File: src/rtl/mem_port_arbiter_if.sv
// Bundle of the fetch (I), load/store (D) and memory-side signals around the arbiter.
// master: the arbiter's view; slave: the requesters plus memory that surround it.
interface mem_port_arbiter_if #(
  parameter int ADDR_W = 32
);
  // Handshake: a requester raises req with stable addr/data and holds it until its
  // one-cycle done pulse; rdata/err are meaningful only while done=1. The memory sees
  // exactly one strobe cycle per access and answers with m_ready (m_rdata valid with it).
  logic              i_req;
  logic [ADDR_W-1:0] i_addr;
  logic [31:0]       i_rdata;
  logic              i_done;
  logic              i_err;

  logic              d_req;
  logic [ADDR_W-1:0] d_addr;
  logic [31:0]       d_wdata;
  logic [3:0]        d_wstrb;
  logic [31:0]       d_rdata;
  logic              d_done;
  logic              d_err;

  logic [ADDR_W-1:0] m_addr;
  logic [31:0]       m_wdata;
  logic [3:0]        m_wstrb;
  logic              m_rstrb;
  logic [31:0]       m_rdata;
  logic              m_ready;

  modport master (
    input  i_req, i_addr, d_req, d_addr, d_wdata, d_wstrb, m_rdata, m_ready,
    output i_rdata, i_done, i_err, d_rdata, d_done, d_err,
           m_addr, m_wdata, m_wstrb, m_rstrb
  );

  modport slave (
    output i_req, i_addr, d_req, d_addr, d_wdata, d_wstrb, m_rdata, m_ready,
    input  i_rdata, i_done, i_err, d_rdata, d_done, d_err,
           m_addr, m_wdata, m_wstrb, m_rstrb
  );
endinterface

File: src/rtl/mem_port_arbiter.sv
// Round-robin arbiter sharing one memory port between instruction fetch and load/store,
// with a watchdog that aborts a stalled access and reports an error to the winner.
module mem_port_arbiter #(
  parameter int ADDR_W  = 32,
  parameter int TIMEOUT = 255,
  parameter int CNT_W   = 16
) (
  input  logic               clk,
  input  logic               resetn,
  mem_port_arbiter_if.master bus,
  output logic [1:0]         dbg_state
);

  typedef enum logic [1:0] {
    IDLE  = 2'd0,
    ISSUE = 2'd1,
    WAIT  = 2'd2,
    RESP  = 2'd3
  } state_t;

  localparam logic [CNT_W-1:0] WD_LAST = CNT_W'(TIMEOUT - 1);

  state_t            state, state_n;
  logic              last_d, last_d_n;
  logic              owner_d, owner_d_n;
  logic [CNT_W-1:0]  watchdog, watchdog_n;
  logic [3:0]        wstrb_lat, wstrb_lat_n;
  logic [ADDR_W-1:0] m_addr_n;
  logic [31:0]       m_wdata_n;
  logic [3:0]        m_wstrb_n;
  logic              m_rstrb_n;
  logic              i_done_n, i_err_n, d_done_n, d_err_n;
  logic [31:0]       i_rdata_n, d_rdata_n;
  logic              pick_d;
  logic              resp_go, resp_err;
  logic [31:0]       resp_data;

  assign dbg_state = state;

  always_comb begin
    state_n     = state;
    last_d_n    = last_d;
    owner_d_n   = owner_d;
    watchdog_n  = watchdog;
    wstrb_lat_n = wstrb_lat;
    m_addr_n    = bus.m_addr;
    m_wdata_n   = bus.m_wdata;
    m_wstrb_n   = 4'b0000;
    m_rstrb_n   = 1'b0;
    pick_d      = 1'b0;
    resp_go     = 1'b0;
    resp_err    = 1'b0;
    resp_data   = 32'h0;

    case (state)
      IDLE: begin
        if (bus.i_req || bus.d_req) begin
          // On a tie the side that did not win last time goes first.
          pick_d      = bus.d_req && (!bus.i_req || !last_d);
          owner_d_n   = pick_d;
          last_d_n    = pick_d;
          m_addr_n    = pick_d ? bus.d_addr : bus.i_addr;
          m_wdata_n   = pick_d ? bus.d_wdata : 32'h0;
          wstrb_lat_n = pick_d ? bus.d_wstrb : 4'b0000;
          m_wstrb_n   = pick_d ? bus.d_wstrb : 4'b0000;
          m_rstrb_n   = !pick_d || (bus.d_wstrb == 4'b0000);
          state_n     = ISSUE;
        end
      end
      ISSUE: begin
        if (bus.m_ready) begin
          resp_go   = 1'b1;
          resp_data = (wstrb_lat != 4'b0000) ? 32'h0 : bus.m_rdata;
          state_n   = RESP;
        end else begin
          watchdog_n = '0;
          state_n    = WAIT;
        end
      end
      WAIT: begin
        if (bus.m_ready) begin
          resp_go   = 1'b1;
          resp_data = (wstrb_lat != 4'b0000) ? 32'h0 : bus.m_rdata;
          state_n   = RESP;
        end else if (watchdog == WD_LAST) begin
          resp_go  = 1'b1;
          resp_err = 1'b1;
          state_n  = RESP;
        end else begin
          watchdog_n = watchdog + 1'b1;
        end
      end
      RESP: begin
        state_n = IDLE;
      end
      default: begin
        state_n = IDLE;
      end
    endcase

    // Only the current owner ever sees done/rdata/err; the other side stays at zero.
    i_done_n  = resp_go && !owner_d;
    i_err_n   = resp_go && !owner_d && resp_err;
    i_rdata_n = (resp_go && !owner_d) ? resp_data : 32'h0;
    d_done_n  = resp_go && owner_d;
    d_err_n   = resp_go && owner_d && resp_err;
    d_rdata_n = (resp_go && owner_d) ? resp_data : 32'h0;
  end

  always_ff @(posedge clk) begin
    if (!resetn) begin
      state       <= IDLE;
      last_d      <= 1'b1;
      owner_d     <= 1'b0;
      watchdog    <= '0;
      wstrb_lat   <= 4'b0000;
      bus.m_addr  <= '0;
      bus.m_wdata <= 32'h0;
      bus.m_wstrb <= 4'b0000;
      bus.m_rstrb <= 1'b0;
      bus.i_done  <= 1'b0;
      bus.i_err   <= 1'b0;
      bus.i_rdata <= 32'h0;
      bus.d_done  <= 1'b0;
      bus.d_err   <= 1'b0;
      bus.d_rdata <= 32'h0;
    end else begin
      state       <= state_n;
      last_d      <= last_d_n;
      owner_d     <= owner_d_n;
      watchdog    <= watchdog_n;
      wstrb_lat   <= wstrb_lat_n;
      bus.m_addr  <= m_addr_n;
      bus.m_wdata <= m_wdata_n;
      bus.m_wstrb <= m_wstrb_n;
      bus.m_rstrb <= m_rstrb_n;
      bus.i_done  <= i_done_n;
      bus.i_err   <= i_err_n;
      bus.i_rdata <= i_rdata_n;
      bus.d_done  <= d_done_n;
      bus.d_err   <= d_err_n;
      bus.d_rdata <= d_rdata_n;
    end
  end

endmodule

File: src/flat_wrapper.sv
// flat-port wrapper written by rule: the top's interface ports become plain ports
module mem_port_arbiter_flat 
#(
  parameter int ADDR_W  = 32,
  parameter int TIMEOUT = 255,
  parameter int CNT_W   = 16
)
  (clk, resetn, dbg_state, bus_i_req, bus_i_addr, bus_d_req, bus_d_addr, bus_d_wdata, bus_d_wstrb, bus_m_rdata, bus_m_ready, bus_i_rdata, bus_i_done, bus_i_err, bus_d_rdata, bus_d_done, bus_d_err, bus_m_addr, bus_m_wdata, bus_m_wstrb, bus_m_rstrb);
  mem_port_arbiter_if #(.ADDR_W(ADDR_W)) bus_i ();
  input  logic clk;
  input  logic resetn;
  output logic [1:0] dbg_state;
  input wire logic [$bits(bus_i.i_req)-1:0] bus_i_req;
  input wire logic [$bits(bus_i.i_addr)-1:0] bus_i_addr;
  input wire logic [$bits(bus_i.d_req)-1:0] bus_d_req;
  input wire logic [$bits(bus_i.d_addr)-1:0] bus_d_addr;
  input wire logic [$bits(bus_i.d_wdata)-1:0] bus_d_wdata;
  input wire logic [$bits(bus_i.d_wstrb)-1:0] bus_d_wstrb;
  input wire logic [$bits(bus_i.m_rdata)-1:0] bus_m_rdata;
  input wire logic [$bits(bus_i.m_ready)-1:0] bus_m_ready;
  output wire logic [$bits(bus_i.i_rdata)-1:0] bus_i_rdata;
  output wire logic [$bits(bus_i.i_done)-1:0] bus_i_done;
  output wire logic [$bits(bus_i.i_err)-1:0] bus_i_err;
  output wire logic [$bits(bus_i.d_rdata)-1:0] bus_d_rdata;
  output wire logic [$bits(bus_i.d_done)-1:0] bus_d_done;
  output wire logic [$bits(bus_i.d_err)-1:0] bus_d_err;
  output wire logic [$bits(bus_i.m_addr)-1:0] bus_m_addr;
  output wire logic [$bits(bus_i.m_wdata)-1:0] bus_m_wdata;
  output wire logic [$bits(bus_i.m_wstrb)-1:0] bus_m_wstrb;
  output wire logic [$bits(bus_i.m_rstrb)-1:0] bus_m_rstrb;
  assign bus_i.i_req = bus_i_req;
  assign bus_i.i_addr = bus_i_addr;
  assign bus_i.d_req = bus_d_req;
  assign bus_i.d_addr = bus_d_addr;
  assign bus_i.d_wdata = bus_d_wdata;
  assign bus_i.d_wstrb = bus_d_wstrb;
  assign bus_i.m_rdata = bus_m_rdata;
  assign bus_i.m_ready = bus_m_ready;
  assign bus_i_rdata = bus_i.i_rdata;
  assign bus_i_done = bus_i.i_done;
  assign bus_i_err = bus_i.i_err;
  assign bus_d_rdata = bus_i.d_rdata;
  assign bus_d_done = bus_i.d_done;
  assign bus_d_err = bus_i.d_err;
  assign bus_m_addr = bus_i.m_addr;
  assign bus_m_wdata = bus_i.m_wdata;
  assign bus_m_wstrb = bus_i.m_wstrb;
  assign bus_m_rstrb = bus_i.m_rstrb;
  mem_port_arbiter #(.ADDR_W(ADDR_W), .TIMEOUT(TIMEOUT), .CNT_W(CNT_W)) u_core (.clk(clk), .resetn(resetn), .bus(bus_i), .dbg_state(dbg_state));
endmodule
File: config.mk
export PLATFORM = asap7
export DESIGN_NAME = mem_port_arbiter_flat
export DESIGN_NICKNAME = d
export VERILOG_FILES = /design/src/rtl/mem_port_arbiter_if.sv /design/src/rtl/mem_port_arbiter.sv /design/src/flat_wrapper.sv
export SDC_FILE = /design/constraint.sdc
export NUM_CORES = 1
export LEC_CHECK = 0
export BUFFER_PORTS_ARGS = -buffer_cell BUFx2_ASAP7_75t_R
export CELL_PAD_IN_SITES_DETAIL_PLACEMENT = 1
export CELL_PAD_IN_SITES_GLOBAL_PLACEMENT = 1
export CORE_ASPECT_RATIO = 0.6
export CORE_MARGIN = 1
export CORE_UTILIZATION = 41
export CORNER = BC
export CTS_BUF_LIST = BUFx16f_ASAP7_75t_R
export DETAILED_ROUTE_END_ITERATION = 8
export PLACE_DENSITY_LB_ADDON = 0.2
export SYNTH_ARGS = -nofsm -noshare
export SYNTH_HDL_FRONTEND = slang
export SYNTH_SLANG_ARGS = --single-unit
export TNS_END_PERCENT = 30
File: constraint.sdc
# times in ps, capacitances in fF
create_clock -name clk -period 460 [get_ports clk]
set_input_delay 92 -clock clk [delete_from_list [all_inputs] [get_ports clk]]
set_output_delay 92 -clock clk [all_outputs]
set_load 1 [all_outputs]
# Word-level counts from Yosys, hierarchy flattened

Cells that the tools add are included.

Register bits: 161
Memory bits (writable): 0
Logic and storage cells: 69
Bits in read-only memories: 0
Memories kept: 0
Output and inout port bits: 139
Bits in latches: 0

Divide/modulo/power cells: 0
Bitwise operators: 0
Shift-type cells: 0
Multiplexer cells: 21
Equality and inequality tests: 9
$add $sub $neg: 1
$mul: 0
Order comparisons: 0
Reduce and logical (&&, ||, !) cells: 23

Operator list:

| operator                | count |
|---|---|
| $mux W32                | 5 |
| $mux W16                | 3 |
| $pmux W16 S2            | 1 |
| $add A16 B1 Y16 const B | 1 |
| $eq A16 B8 Y1 const B   | 1 |
| $pmux W2 S4             | 1 |
| $reduce_and A2 Y1       | 4 |
| $mux W1                 | 6 |
| $mux W2                 | 3 |
| $ne A2 B2 Y1 const B    | 3 |
| $logic_and A1 B1 Y1     | 5 |
| $eq A2 B2 Y1 const B    | 2 |
| $logic_not A1 Y1        | 4 |
| $logic_not A4 Y1        | 1 |
| $mux W4                 | 1 |
| $reduce_and A4 Y1       | 1 |
| $reduce_bool A4 Y1      | 1 |
| $logic_or A1 B1 Y1      | 3 |
| $ne A3 B2 Y1 const B    | 1 |
| $reduce_and A3 Y1       | 1 |
| $eq A2 B1 Y1 const B    | 1 |
| $logic_not A2 Y1        | 1 |
| $ne A2 B1 Y1 const B    | 1 |
| $pmux W1 S2             | 1 |
| other kinds (2)         | 2 |

# Depth between registers and ports, before layout

Gate-level depths: netlist of the first run.

Depth in word-level cells: 6
Gate-level depth with buffers: 7

# Least setup slack after synthesis of the first run

No wires, ideal clock.

Path kind: input to register
From: in bus_d_req
To: reg, netlist name u_core.bus.m_wdata[26]
Data arrival time: 198.2 ps
Path slack: 246.4 ps
Library setup time: 15.4 ps
Cell stages on the path: 5
Data required time: 444.6 ps
Buffers on the path: 2
Path through: BUFx2 > OA21x2 > AND3x1 > BUFx2 > AO32x1

Word-level cells in the longest chain between the ends: 2

Ends and longest elaborated chain:

| item                                                      | RTL line                                       | text |
|---|---|---|
| start: declaration                                        | flat_wrapper.sv:15                             | `input wire logic [$bits(bus_i.d_req)-1:0] bus_d_req;` |
| $logic_and A1 B1 Y1 or $logic_or A1 B1 Y1 (tied branches) | mem_port_arbiter.sv:59, mem_port_arbiter.sv:57 |  |
| $mux W32 or $reduce_and A2 Y1 (tied branches)             | n/a                                            |  |

Parallel ways exist; a longest one is shown, timed or not.
A chain may end at the register's enable or synchronous reset.

# Worst setup path after layout of the first run

From: in bus_i_req
To: reg, netlist name u_core.bus.m_wdata[30]

Word-level cells in the longest chain between the ends: 4

Ends and longest elaborated chain:

| item                | RTL line               | text |
|---|---|---|
| start: declaration  | flat_wrapper.sv:13     | `input wire logic [$bits(bus_i.i_req)-1:0] bus_i_req;` |
| $logic_not A1 Y1    | mem_port_arbiter.sv:59 | `pick_d = bus.d_req && (!bus.i_req \|\| !last_d);` |
| $logic_or A1 B1 Y1  | mem_port_arbiter.sv:59 |  |
| $logic_and A1 B1 Y1 | mem_port_arbiter.sv:59 |  |
| $mux W32            | mem_port_arbiter.sv:63 | `m_wdata_n = pick_d ? bus.d_wdata : 32'h0;` |

Parallel ways exist; a longest one is shown, timed or not.

==> summary.md, run 1 <==
| Metric | Value |
|---|---|
| Fin crit period | `286 ps` |
| Main combinational cell family by area after synthesis | `compound AO/OA/AOI/OAI gates` |
| M4 wire len | `313 µm` |
| DP Worst Slack | `137 ps` |
| Vias per cell | `6.73` |
| Vias in the first global route | `6637` |
| Final nets | `1079` |
| Wire per inst | `2.25 µm` |
| Overall routing resource usage | `9.47%` |
| DRC viols | `0` |
| Largest net degree at the start of global routing | `49` |
| CP Max Fanout | `41` |
| Clock latency on the worst-skew pair | `47 ps` |
| Area leader, netlist | `DFFHQNx1` |
| Post-Syn Area | `94.0 µm²` |
| Wl on M2 | `963 µm` |
| Tightest hold margin | `45.7 ps` |
| Clock-pin slew on the worst setup and hold paths | `10 ps` |
| Area grow syn2layout | `29.3%` |
| Core Util, Final | `53.7%` |
| Status | `completed` |
| Slew headroom | `41.0%` |
| Switch share | `26.9%` |
| Crit path DAT | `319 ps` |
| Least-Margin Pin Slew | `189 ps` |
| Setup-failing EPs final | `0` |
| Final slew viol count | `0` |
| First-pass DRT Iterations | `4` |
| Register bit count reported by yosys | `161` |
| YS warnings | `1` |
| Share of cells above drive strength 1 | `46.2%` |
| Sequential area share after synthesis | `49.9%` |
| Layout Skew | `4.76 ps` |
| Port Buf Inserts | `275` |
| Dpl hpwl | `1710 µm` |
| Die Y | `13.7 µm` |
| R2R setup slack | `209 ps` |
| Root Buffer Master | `BUFx16f` |
| Vias | `7007` |
| Asr flop ratio synth | `0%` |
| CP max stage cell | `AND3x1` |
| P_int | `0.00113 W` |
| Crit path launch | `bus_i_req` |
| CP peak stage delay | `80 ps` |
| Area of the core | `226 µm²` |
| Endpoint type of the worst setup path | `flop` |
| Synth Instances | `698` |
| M3 WL | `904 µm` |
| Crit path setup slack, layout | `174 ps` |
| CP startpoint kind | `input port` |
| Simple-Gate Fraction of Synth Area | `18.4%` |
| Commonest non-fill, non-tap cell in the layout | `BUFx2` |
| CTS tree | `done` |
| R2r endpoint | `u_core.bus.m_wdata[30]` |
| Starting density of the core | `41.5%` |
| Resize count post-CTS | `0` |
| H-tree lvl count | `4` |
| HP Class | `flop to flop` |
| Switching power | `0.000417 W` |
| IO Count | `276` |
| Post-route ant nets | `0` |
| Top-area cell type share of the netlist area | `49.9%` |
| Post-synthesis xor/xnor area fraction | `0.884%` |
| Die Width | `21.6 µm` |
| Fin crit share | `62.2%` |
| Critical Path End | `u_core.bus.m_wdata[30]` |
| Power density over the cells | `12800 nW/µm²` |
| Final number of hold-violating endpoints | `0` |
| # rows | `43` |
| Reg power frac | `39.5%` |
| Num CTS Buffers | `17` |
| Setup tns final | `0 ps` |
| CP Class | `input port to flop` |
| Num Clock Sinks | `161` |
| Postcts setup bufs | `0` |
| CP Cell Sequence | `BUFx2 -> INVx1 -> OA21x2 -> AND3x1 -> AO32x1` |
| Syn Nets | `835` |
| Top FF cell, synth | `DFFHQNx1` |
| Fmax | `3500 MHz` |
| Max_cap viols | `0` |
| Antenna Cells | `0` |
| Clock Path Buffers | `2` |
| Critical R2R Launch | `u_core.last_d` |
| Post-CTS Hold Buffers | `0` |
| Most frequent cells in the layout | `BUFx2, DFFHQNx1, INVx1, OA211x2, AND3x1` |
| Peak supply drop | `0.00525 V` |
| Combinational power share | `15.8%` |
| Syn Area/Cell | `0.135 µm²` |
| Grt ovf | `0` |
| Netlist cell types | `34` |
| GP Congestion | `0.549` |
| DR iter-0 viols | `162` |
| WP data required | `493 ps` |
| FF-to-FF path depth | `4` |
| Leak | `77.1 nW` |
| Drt total wl | `2340 µm` |
| Clock power frac | `44.7%` |
| Global-route wire length before repair | `3570 µm` |
| Adder-cell share of the synthesized area | `0%` |
| RSZ-0062 raised after global routing | `false` |
| Synth top area cells | `DFFHQNx1, OA211x2, INVx1` |
| Compound-Gate Fraction of Synth Area | `18.5%` |
| Die area | `296 µm²` |
==> final cells by class <==
type	count	area, µm²
Clock buffer	20	6.42
Clock inverter	12	3.03
Fill cell	1537	105
Inverter	151	6.62
Multi-Input combinational cell	331	35.5
Sequential cell	161	46.9
Tap cell	86	2.51
Timing Repair Buffer	280	20.5
==> worst max-delay path, delay by kind of cell <==
kind	cells	cell delay (ps)
AOI/OAI and AO/OA	2	70
buffers and inverters	2	56
and+or+nand+nor	1	80
==> worst min-delay path by stage <==
| stage | from | end | cells past startpoint |
|---|---|---|---|
| after floorplan | u_core.owner_d | u_core.bus.i_err | 1 |
| after global placement | u_core.bus.m_wdata[22] | u_core.bus.m_wdata[22] | 2 |
| after detailed placement | u_core.bus.m_wdata[21] | u_core.bus.m_wdata[21] | 2 |
| after CTS | u_core.owner_d | u_core.bus.i_err | 1 |
| after global routing | u_core.bus.m_wdata[5] | u_core.bus.m_wdata[5] | 2 |
| final | u_core.owner_d | u_core.bus.i_err | 1 |
==> per-stage QoR <==
step / instance area (µm²) / cells / power (W)
6_report: 122 / 1041 / 0.00155
5_1_grt: 122 / 1041 / 0.00159
4_1_cts: 122 / 1041 / 0.00156
3_5_place_dp: 112 / 1009 / 0.000874
3_3_place_gp: 112 / 1009 / 0.000874
2_1_floorplan: 94.0 / 698 / 0.000804
==> state kept, by name, summed over array words and instances, names as in the netlist <==
name                flops
u_core.bus.d_rdata     32
u_core.bus.i_rdata     32
u_core.bus.m_addr      32
u_core.bus.m_wdata     32
u_core.watchdog        16
u_core.bus.m_wstrb      4
u_core.wstrb_lat        4
u_core.dbg_state        2
u_core.bus.d_done       1
u_core.bus.d_err        1
u_core.bus.i_done       1
u_core.bus.i_err        1
u_core.bus.m_rstrb      1
u_core.last_d           1
u_core.owner_d          1
==> kinds of logic (layout without fill, tap and decap cells) <==
logic type             Yosys count  count (layout)
buffers and inverters          206             463
AND/OR/NAND/NOR                169             169
AO/OA/AOI/OAI                  157             157
XOR/XNOR                         5               5
flip-flops                     161             161
==> power by group through the flow <==
stage / logic [W] / clock network (W) / registers [W]
after detailed placement: 0.000246 / 0 / 0.000628
after floorplan: 0.000182 / 0 / 0.000622
after global placement: 0.000246 / 0 / 0.000628
after global routing: 0.000259 / 0.000716 / 0.000614
final: 0.000245 / 0.000693 / 0.000613
after CTS: 0.000247 / 0.000699 / 0.000613
==> metal layers <==
metal / vias up / part of all wire [%] / track usage (%)
M1: 2790 / - / -
M2: 3596 / 41 / 22.5
M3: 444 / 39 / 15.1
M4: 177 / 13 / 5.66
M5: 0 / 6.8 / 4.11
M6: 0 / 0 / 0
M7: - / 0 / 0
==> cells in the mapped netlist (4+ instances only) <==
cell and instances:
AND2x2 14, BUFx2 43, AND2x4 30, NAND2x1 37, AO32x1 36, AO21x1 36
BUFx6f 4, AND4x1 6, OR4x1 6, INVx1 150, AND3x1 44, OA211x2 69
DFFHQNx1 161, OR3x1 15, OAI21x1 8, OA21x2 5, BUFx3 4
Note: power is estimated with default switching activity, not from simulation.
==> inputs of run 2 (changes only) <==
CORE_UTILIZATION = 35   (was 41)
clock period = 255 ps   (was 460 ps; I/O delays follow)
==> summary.md, run 2 (same netlist as run 1, synthesis figures left out) <==
| Metric | Value |
|---|---|
| Power density over the cells | `22000 nW/µm² (was 12800 nW/µm²)` |
| H-tree lvl count | `4 (unchanged)` |
| Wire per inst | `2.22 µm (was 2.25 µm)` |
| Crit path launch | `u_core.dbg_state[0] (was bus_i_req)` |
| CP Max Fanout | `32 (was 41)` |
| Vias | `7002 (was 7007)` |
| Critical Path End | `u_core.bus.i_rdata[26] (was u_core.bus.m_wdata[30])` |
| Post-DP Area | `113 µm² (was 112 µm²)` |
| DP Worst Slack | `44.3 ps (was 137 ps)` |
| Fin crit period | `213 ps` |
| Leak | `76.8 nW (was 77.1 nW)` |
| Setup tns final | `0 ps (unchanged)` |
| Grt ovf | `0 (unchanged)` |
| Die Y | `14.7 µm (was 13.7 µm)` |
| CP startpoint kind | `flop (was input port)` |
| Dpl hpwl | `1720 µm (was 1710 µm)` |
| WP buf/inv | `0 (was 2)` |
| Design area | `121 µm² (was 122 µm²)` |
| Area grow syn2layout | `28.3% (was 29.3%)` |
| Most frequent cells in the layout | `BUFx2, DFFHQNx1, INVx1, OA211x2, AND3x1 (unchanged)` |
| Root Buffer Master | `BUFx16f (unchanged)` |
| Top cell by count, worst path | `AND3x4` |
| DR iter-0 viols | `223 (was 162)` |
| Die area | `340 µm² (was 296 µm²)` |
| CP delay by family, top | `simple AND/OR/NAND/NOR gates (unchanged)` |
| Vias per cell | `6.65 (was 6.73)` |
| Postcts setup bufs | `0 (unchanged)` |
| CP Class | `flop to flop (was input port to flop)` |
| IO Count | `276 (unchanged)` |
| Layout Skew | `5.64 ps (was 4.76 ps)` |
| Antenna Cells | `0 (unchanged)` |
| Status | `completed (unchanged)` |
| DRC viols | `0 (unchanged)` |
| HP Class | `input port to flop (was flop to flop)` |
| Clock latency on the worst-skew pair | `48 ps (was 47 ps)` |
| Share of cells above drive strength 1 | `46.5% (was 46.2%)` |
| Fin crit share | `83.5%` |
| WP depth | `4 (was 5)` |
| CP Cell Sequence | `XOR2x1 -> AND3x4 -> AND3x4 -> AND2x4 (was BUFx2 -> INVx1 -> OA21x2 -> AND3x1 -> AO32x1)` |
| Starting density of the core | `35.9% (was 41.5%)` |
| Crit path setup slack, layout | `42.0 ps (was 174 ps)` |
| GP Congestion | `0.545 (was 0.549)` |
| WP data required | `290 ps (was 493 ps)` |
| Final slew viol count | `0 (unchanged)` |
| Overall routing resource usage | `8.30% (was 9.47%)` |
| Final nets | `1085 (was 1079)` |
| R2r endpoint | `u_core.bus.i_rdata[26] (was u_core.bus.m_wdata[30])` |
| Num Clock Sinks | `161 (unchanged)` |
| Slew headroom | `69.4% (was 41.0%)` |
| # rows | `46 (was 43)` |
| Clock-pin slew on the worst setup and hold paths | `10 ps (about the same)` |
| Num CTS Buffers | `17 (unchanged)` |
| Critical R2R Launch | `u_core.dbg_state[0] (was u_core.last_d)` |
| R2R setup slack | `42 ps (was 209 ps)` |
| First-pass DRT Iterations | `4 (unchanged)` |
| Final number of hold-violating endpoints | `0 (unchanged)` |
| Port Buf Inserts | `275 (unchanged)` |
| Drt total wl | `2340 µm (about the same)` |
| Global-route wire length before repair | `3530 µm (was 3570 µm)` |
| CTS tree | `done (unchanged)` |
| Vias in the first global route | `6705 (was 6637)` |
| Crit path DAT | `248 ps (was 319 ps)` |
| Least-Margin Pin Slew | `98.1 ps (was 189 ps)` |
| Area of the core | `262 µm² (was 226 µm²)` |
| Setup-failing EPs final | `0 (unchanged)` |
| CP peak stage delay | `62 ps (was 80 ps)` |
| Peak supply drop | `0.00880 V (was 0.00525 V)` |
| RSZ-0062 raised after global routing | `false (unchanged)` |
| Core Util, Final | `46.0% (was 53.7%)` |
| Endpoint type of the worst setup path | `flop (unchanged)` |
| Tot Pwr | `0.00266 W (was 0.00155 W)` |
| Resize count post-CTS | `0 (unchanged)` |
| FF-to-FF path depth | `4 (unchanged)` |
| Largest net degree at the start of global routing | `71 (was 49)` |
| Post-CTS Hold Buffers | `0 (unchanged)` |
| Post-route ant nets | `0 (unchanged)` |
| Fmax | `4700 MHz` |
| Commonest non-fill, non-tap cell in the layout | `BUFx2 (unchanged)` |
| Max_cap viols | `0 (unchanged)` |
| Clock Path Buffers | `2 (unchanged)` |
| Die Width | `23.2 µm (was 21.6 µm)` |
| CP max stage cell | `DFFHQNx1 (was AND3x1)` |
[run 2: cell count changes in the layout (fill, tap and decap cells not counted)]
cell,delta
INVx2,+3
BUFx6f,+4
CKINVDCx8,-2
BUFx16f,-3
INVx6,+1
INVx8,-1
CKINVDCx5p33,-2
BUFx3,+2
INVx3,+4
[run 2: stage by stage]
step / hold slack [ps] / std cells
CTS: 10.9 / 1053
detailed placement: 45.9 / 1021
floorplan: 42.4 / 698
finish: 13.5 / 1053
global route: 10.7 / 1053
global placement: 45.5 / 1021
[run 2: how the worst min path moves through the flow]
stage / startpoint / slack, ps / end / depth (start not counted)
after floorplan: u_core.owner_d / 42 / u_core.bus.i_err / 1
after global placement: u_core.bus.m_wdata[21] / 46 / u_core.bus.m_wdata[21] / 2
after detailed placement: u_core.bus.m_wdata[30] / 46 / u_core.bus.m_wdata[30] / 2
after CTS: bus_m_rdata[1] / 11 / u_core.bus.d_rdata[1] / 2
after global routing: bus_m_rdata[0] / 11 / u_core.bus.d_rdata[0] / 2
final: bus_m_rdata[1] / 13 / u_core.bus.d_rdata[1] / 2
[run 2: report_power, final]
| part | internal (W) | switching, W |
|---|---|---|
| Clock | 0.000646 | 0.000460 |
| Sequential | 0.00106 | 0.0000411 |
| Combinational | 0.000227 | 0.000220 |
| Total | 0.00194 | 0.000722 |
[run 2: area by class of cell]
type	count	area (µm²)
fill	1766	142
clock inverter	15	2.19
multi-input combinational	331	35.5
tap	92	2.68
sequential	161	46.9
inverter	151	6.62
clock buffer	17	5.45
timing repair buffer	286	21.3
[run 2: layer usage]
layer	track usage [%]	wire, µm	vias up
M2	19.3	965	3579
M1	-	-	2802
M5	4.08	186	2
M6	0	0	2
M7	0	0	-
M4	4.30	248	194
M3	13.6	937	423
[run 2: worst register-to-register path, stage by stage, from the launching register on]
cell	delay, ps
DFFHQNx1	62
XOR2x1	31
AND3x4	25
AND3x4	38
AND2x4	45
==> inputs of run 3 (changes only) <==
CORE_UTILIZATION = 39   (was 35)
clock period = 209 ps   (was 255 ps; I/O delays follow)
==> summary.md, run 3 (same netlist as run 1, synthesis figures left out) <==
| Metric | Value |
|---|---|
| Status | `completed (unchanged)` |
| CP startpoint kind | `flop (unchanged)` |
| First-pass DRT Iterations | `4 (unchanged)` |
| WP data required | `245 ps (was 290 ps)` |
| Final nets | `1096 (was 1085)` |
| Leak | `79.1 nW (was 76.8 nW)` |
| H-tree lvl count | `4 (unchanged)` |
| DR iter-0 viols | `229 (was 223)` |
| Wire per inst | `2.17 µm (was 2.22 µm)` |
| Area grow syn2layout | `29.7% (was 28.3%)` |
| Fin crit share | `97.0% (was 83.5%)` |
| Design area | `122 µm² (was 121 µm²)` |
| Overall routing resource usage | `8.85% (was 8.30%)` |
| Clock-pin slew on the worst setup and hold paths | `10 ps (about the same)` |
| Final number of hold-violating endpoints | `0 (unchanged)` |
| Setup tns final | `0 ps (unchanged)` |
| IO Count | `276 (unchanged)` |
| RSZ-0062 raised after global routing | `false (unchanged)` |
| Clock latency on the worst-skew pair | `49 ps (was 48 ps)` |
| Antenna Cells | `0 (unchanged)` |
| # rows | `44 (was 46)` |
| Vias per cell | `6.71 (was 6.65)` |
| Dpl hpwl | `1710 µm (was 1720 µm)` |
| Root Buffer Master | `BUFx16f (unchanged)` |
| Clock Path Buffers | `2 (unchanged)` |
| Crit path setup slack, layout | `6.20 ps (was 42.0 ps)` |
| Wl on M2 | `949 µm (was 965 µm)` |
| GP Congestion | `0.558 (was 0.545)` |
| Vias in the first global route | `6713 (was 6705)` |
| M4 wire len | `285 µm (was 248 µm)` |
| CP Class | `flop to flop (unchanged)` |
| Port Buf Inserts | `275 (unchanged)` |
| Largest net degree at the start of global routing | `53 (was 71)` |
| Non-Filler Instances | `1060 (was 1053)` |
| DP Worst Slack | `8.16 ps (was 44.3 ps)` |
| Endpoint type of the worst setup path | `flop (unchanged)` |
| Crit path DAT | `239 ps (was 248 ps)` |
| Global-route wire length before repair | `3440 µm (was 3530 µm)` |
| Power density over the cells | `27700 nW/µm² (was 22000 nW/µm²)` |
| Final slew viol count | `0 (unchanged)` |
| Commonest non-fill, non-tap cell in the layout | `BUFx2 (unchanged)` |
| Grt ovf | `0 (unchanged)` |
| Postcts setup bufs | `0 (unchanged)` |
| Most frequent cells in the layout | `BUFx2, DFFHQNx1, INVx1, OA211x2, AND3x1 (unchanged)` |
| Setup-failing EPs final | `0 (unchanged)` |
| Slew headroom | `74.1% (was 69.4%)` |
| Die Y | `14.0 µm (was 14.7 µm)` |
| Num CTS Buffers | `17 (unchanged)` |
| Tot Pwr | `0.00338 W (was 0.00266 W)` |
| M3 WL | `875 µm (was 937 µm)` |
| DP Cell Count | `1028 (was 1021)` |
| Least-Margin Pin Slew | `82.9 ps (was 98.1 ps)` |
| Vias | `7109 (was 7002)` |
| Layout Skew | `6.37 ps (was 5.64 ps)` |
| CTS tree | `done (unchanged)` |
| Die Width | `22.0 µm (was 23.2 µm)` |
| Post-route ant nets | `0 (unchanged)` |
| Resize count post-CTS | `0 (unchanged)` |
| Num Clock Sinks | `161 (unchanged)` |
| Max_cap viols | `0 (unchanged)` |
| Share of cells above drive strength 1 | `47.2% (was 46.5%)` |
| Post-CTS Hold Buffers | `0 (unchanged)` |
| Peak supply drop | `0.0110 V (was 0.00880 V)` |
| HP Class | `input port to flop (unchanged)` |
| Fin crit period | `203 ps (was 213 ps)` |
| # fillers | `1611 (was 1766)` |
| Area of the core | `237 µm² (was 262 µm²)` |
| CP Max Fanout | `32 (unchanged)` |
| Die area | `309 µm² (was 340 µm²)` |
| DRC viols | `0 (unchanged)` |
| Fmax | `4930 MHz (was 4700 MHz)` |
| Post-DP Area | `114 µm² (was 113 µm²)` |
| Starting density of the core | `39.6% (was 35.9%)` |
| Drt total wl | `2300 µm (was 2340 µm)` |
## run 3: changes by cell type in the layout (fill, tap and decap cells not counted), sizes merged
cell / previous run / this run
BUF: 303 / 317
CKINVDC: 4 / 1
## run 3: cell type report
| class | instances | area [µm²] | area share (%) |
|---|---|---|---|
| clock inverter | 12 | 1.33 | 1.09 |
| sequential | 161 | 47.0 | 38.5 |
| clock buffer | 20 | 6.42 | 5.26 |
| multi-input combinational | 331 | 35.5 | 29.1 |
| tap | 88 | 2.57 | 2.10 |
| timing repair buffer | 297 | 22.6 | 18.5 |
| inverter | 151 | 6.62 | 5.43 |
## run 3: final timing paths
| check | start | slack, ps | depth (start not counted) | endpoint |
|---|---|---|---|---|
| setup reg to reg | u_core.dbg_state[0] | 6 | 4 | u_core.bus.i_rdata[15] |
| hold / removal | bus_m_rdata[1] | 5 | 2 | u_core.bus.d_rdata[1] |
| setup / recovery | u_core.dbg_state[0] | 6 | 4 | u_core.bus.i_rdata[15] |
| hold reg to reg | u_core.owner_d | 41 | 1 | u_core.bus.i_err |
## run 3: metal layers
| metal | vias to the layer above | part of all wire (%) | global-route usage [%] |
|---|---|---|---|
| M2 | 3609 | 41 | 20.5 |
| M3 | 470 | 38 | 14.1 |
| M4 | 206 | 12 | 4.86 |
| M1 | 2824 | - | - |
| M5 | 0 | 8.1 | 4.57 |
| M7 | - | 0 | 0 |
| M6 | 0 | 0 | 0 |
## run 3: metrics by stage
| step | hold WS, ps | utilization (%) |
|---|---|---|
| 2_1_floorplan | 41.3 | - |
| 4_1_cts | 3.36 | 51.4 |
| 5_1_grt | 2.84 | 51.4 |
| 3_3_place_gp | 45.4 | 48.1 |
| 6_report | 4.76 | 51.4 |
| 3_5_place_dp | 45.7 | 48.1 |
## run 3: critical path, cell delays in order, from the launching register on
cell      delay, ps
DFFHQNx1         58
XOR2x1           28
AND3x4           24
AND3x4           42
AND2x4           24
## run 3: report_power, final
group	leakage, nW	internal [W]	switching [W]	total, W
clock network	7.37	0.000909	0.000559	0.00147
registers	26.4	0.00130	0.0000513	0.00135
logic	45.4	0.000291	0.000268	0.000559
total	79.1	0.00250	0.000878	0.00338
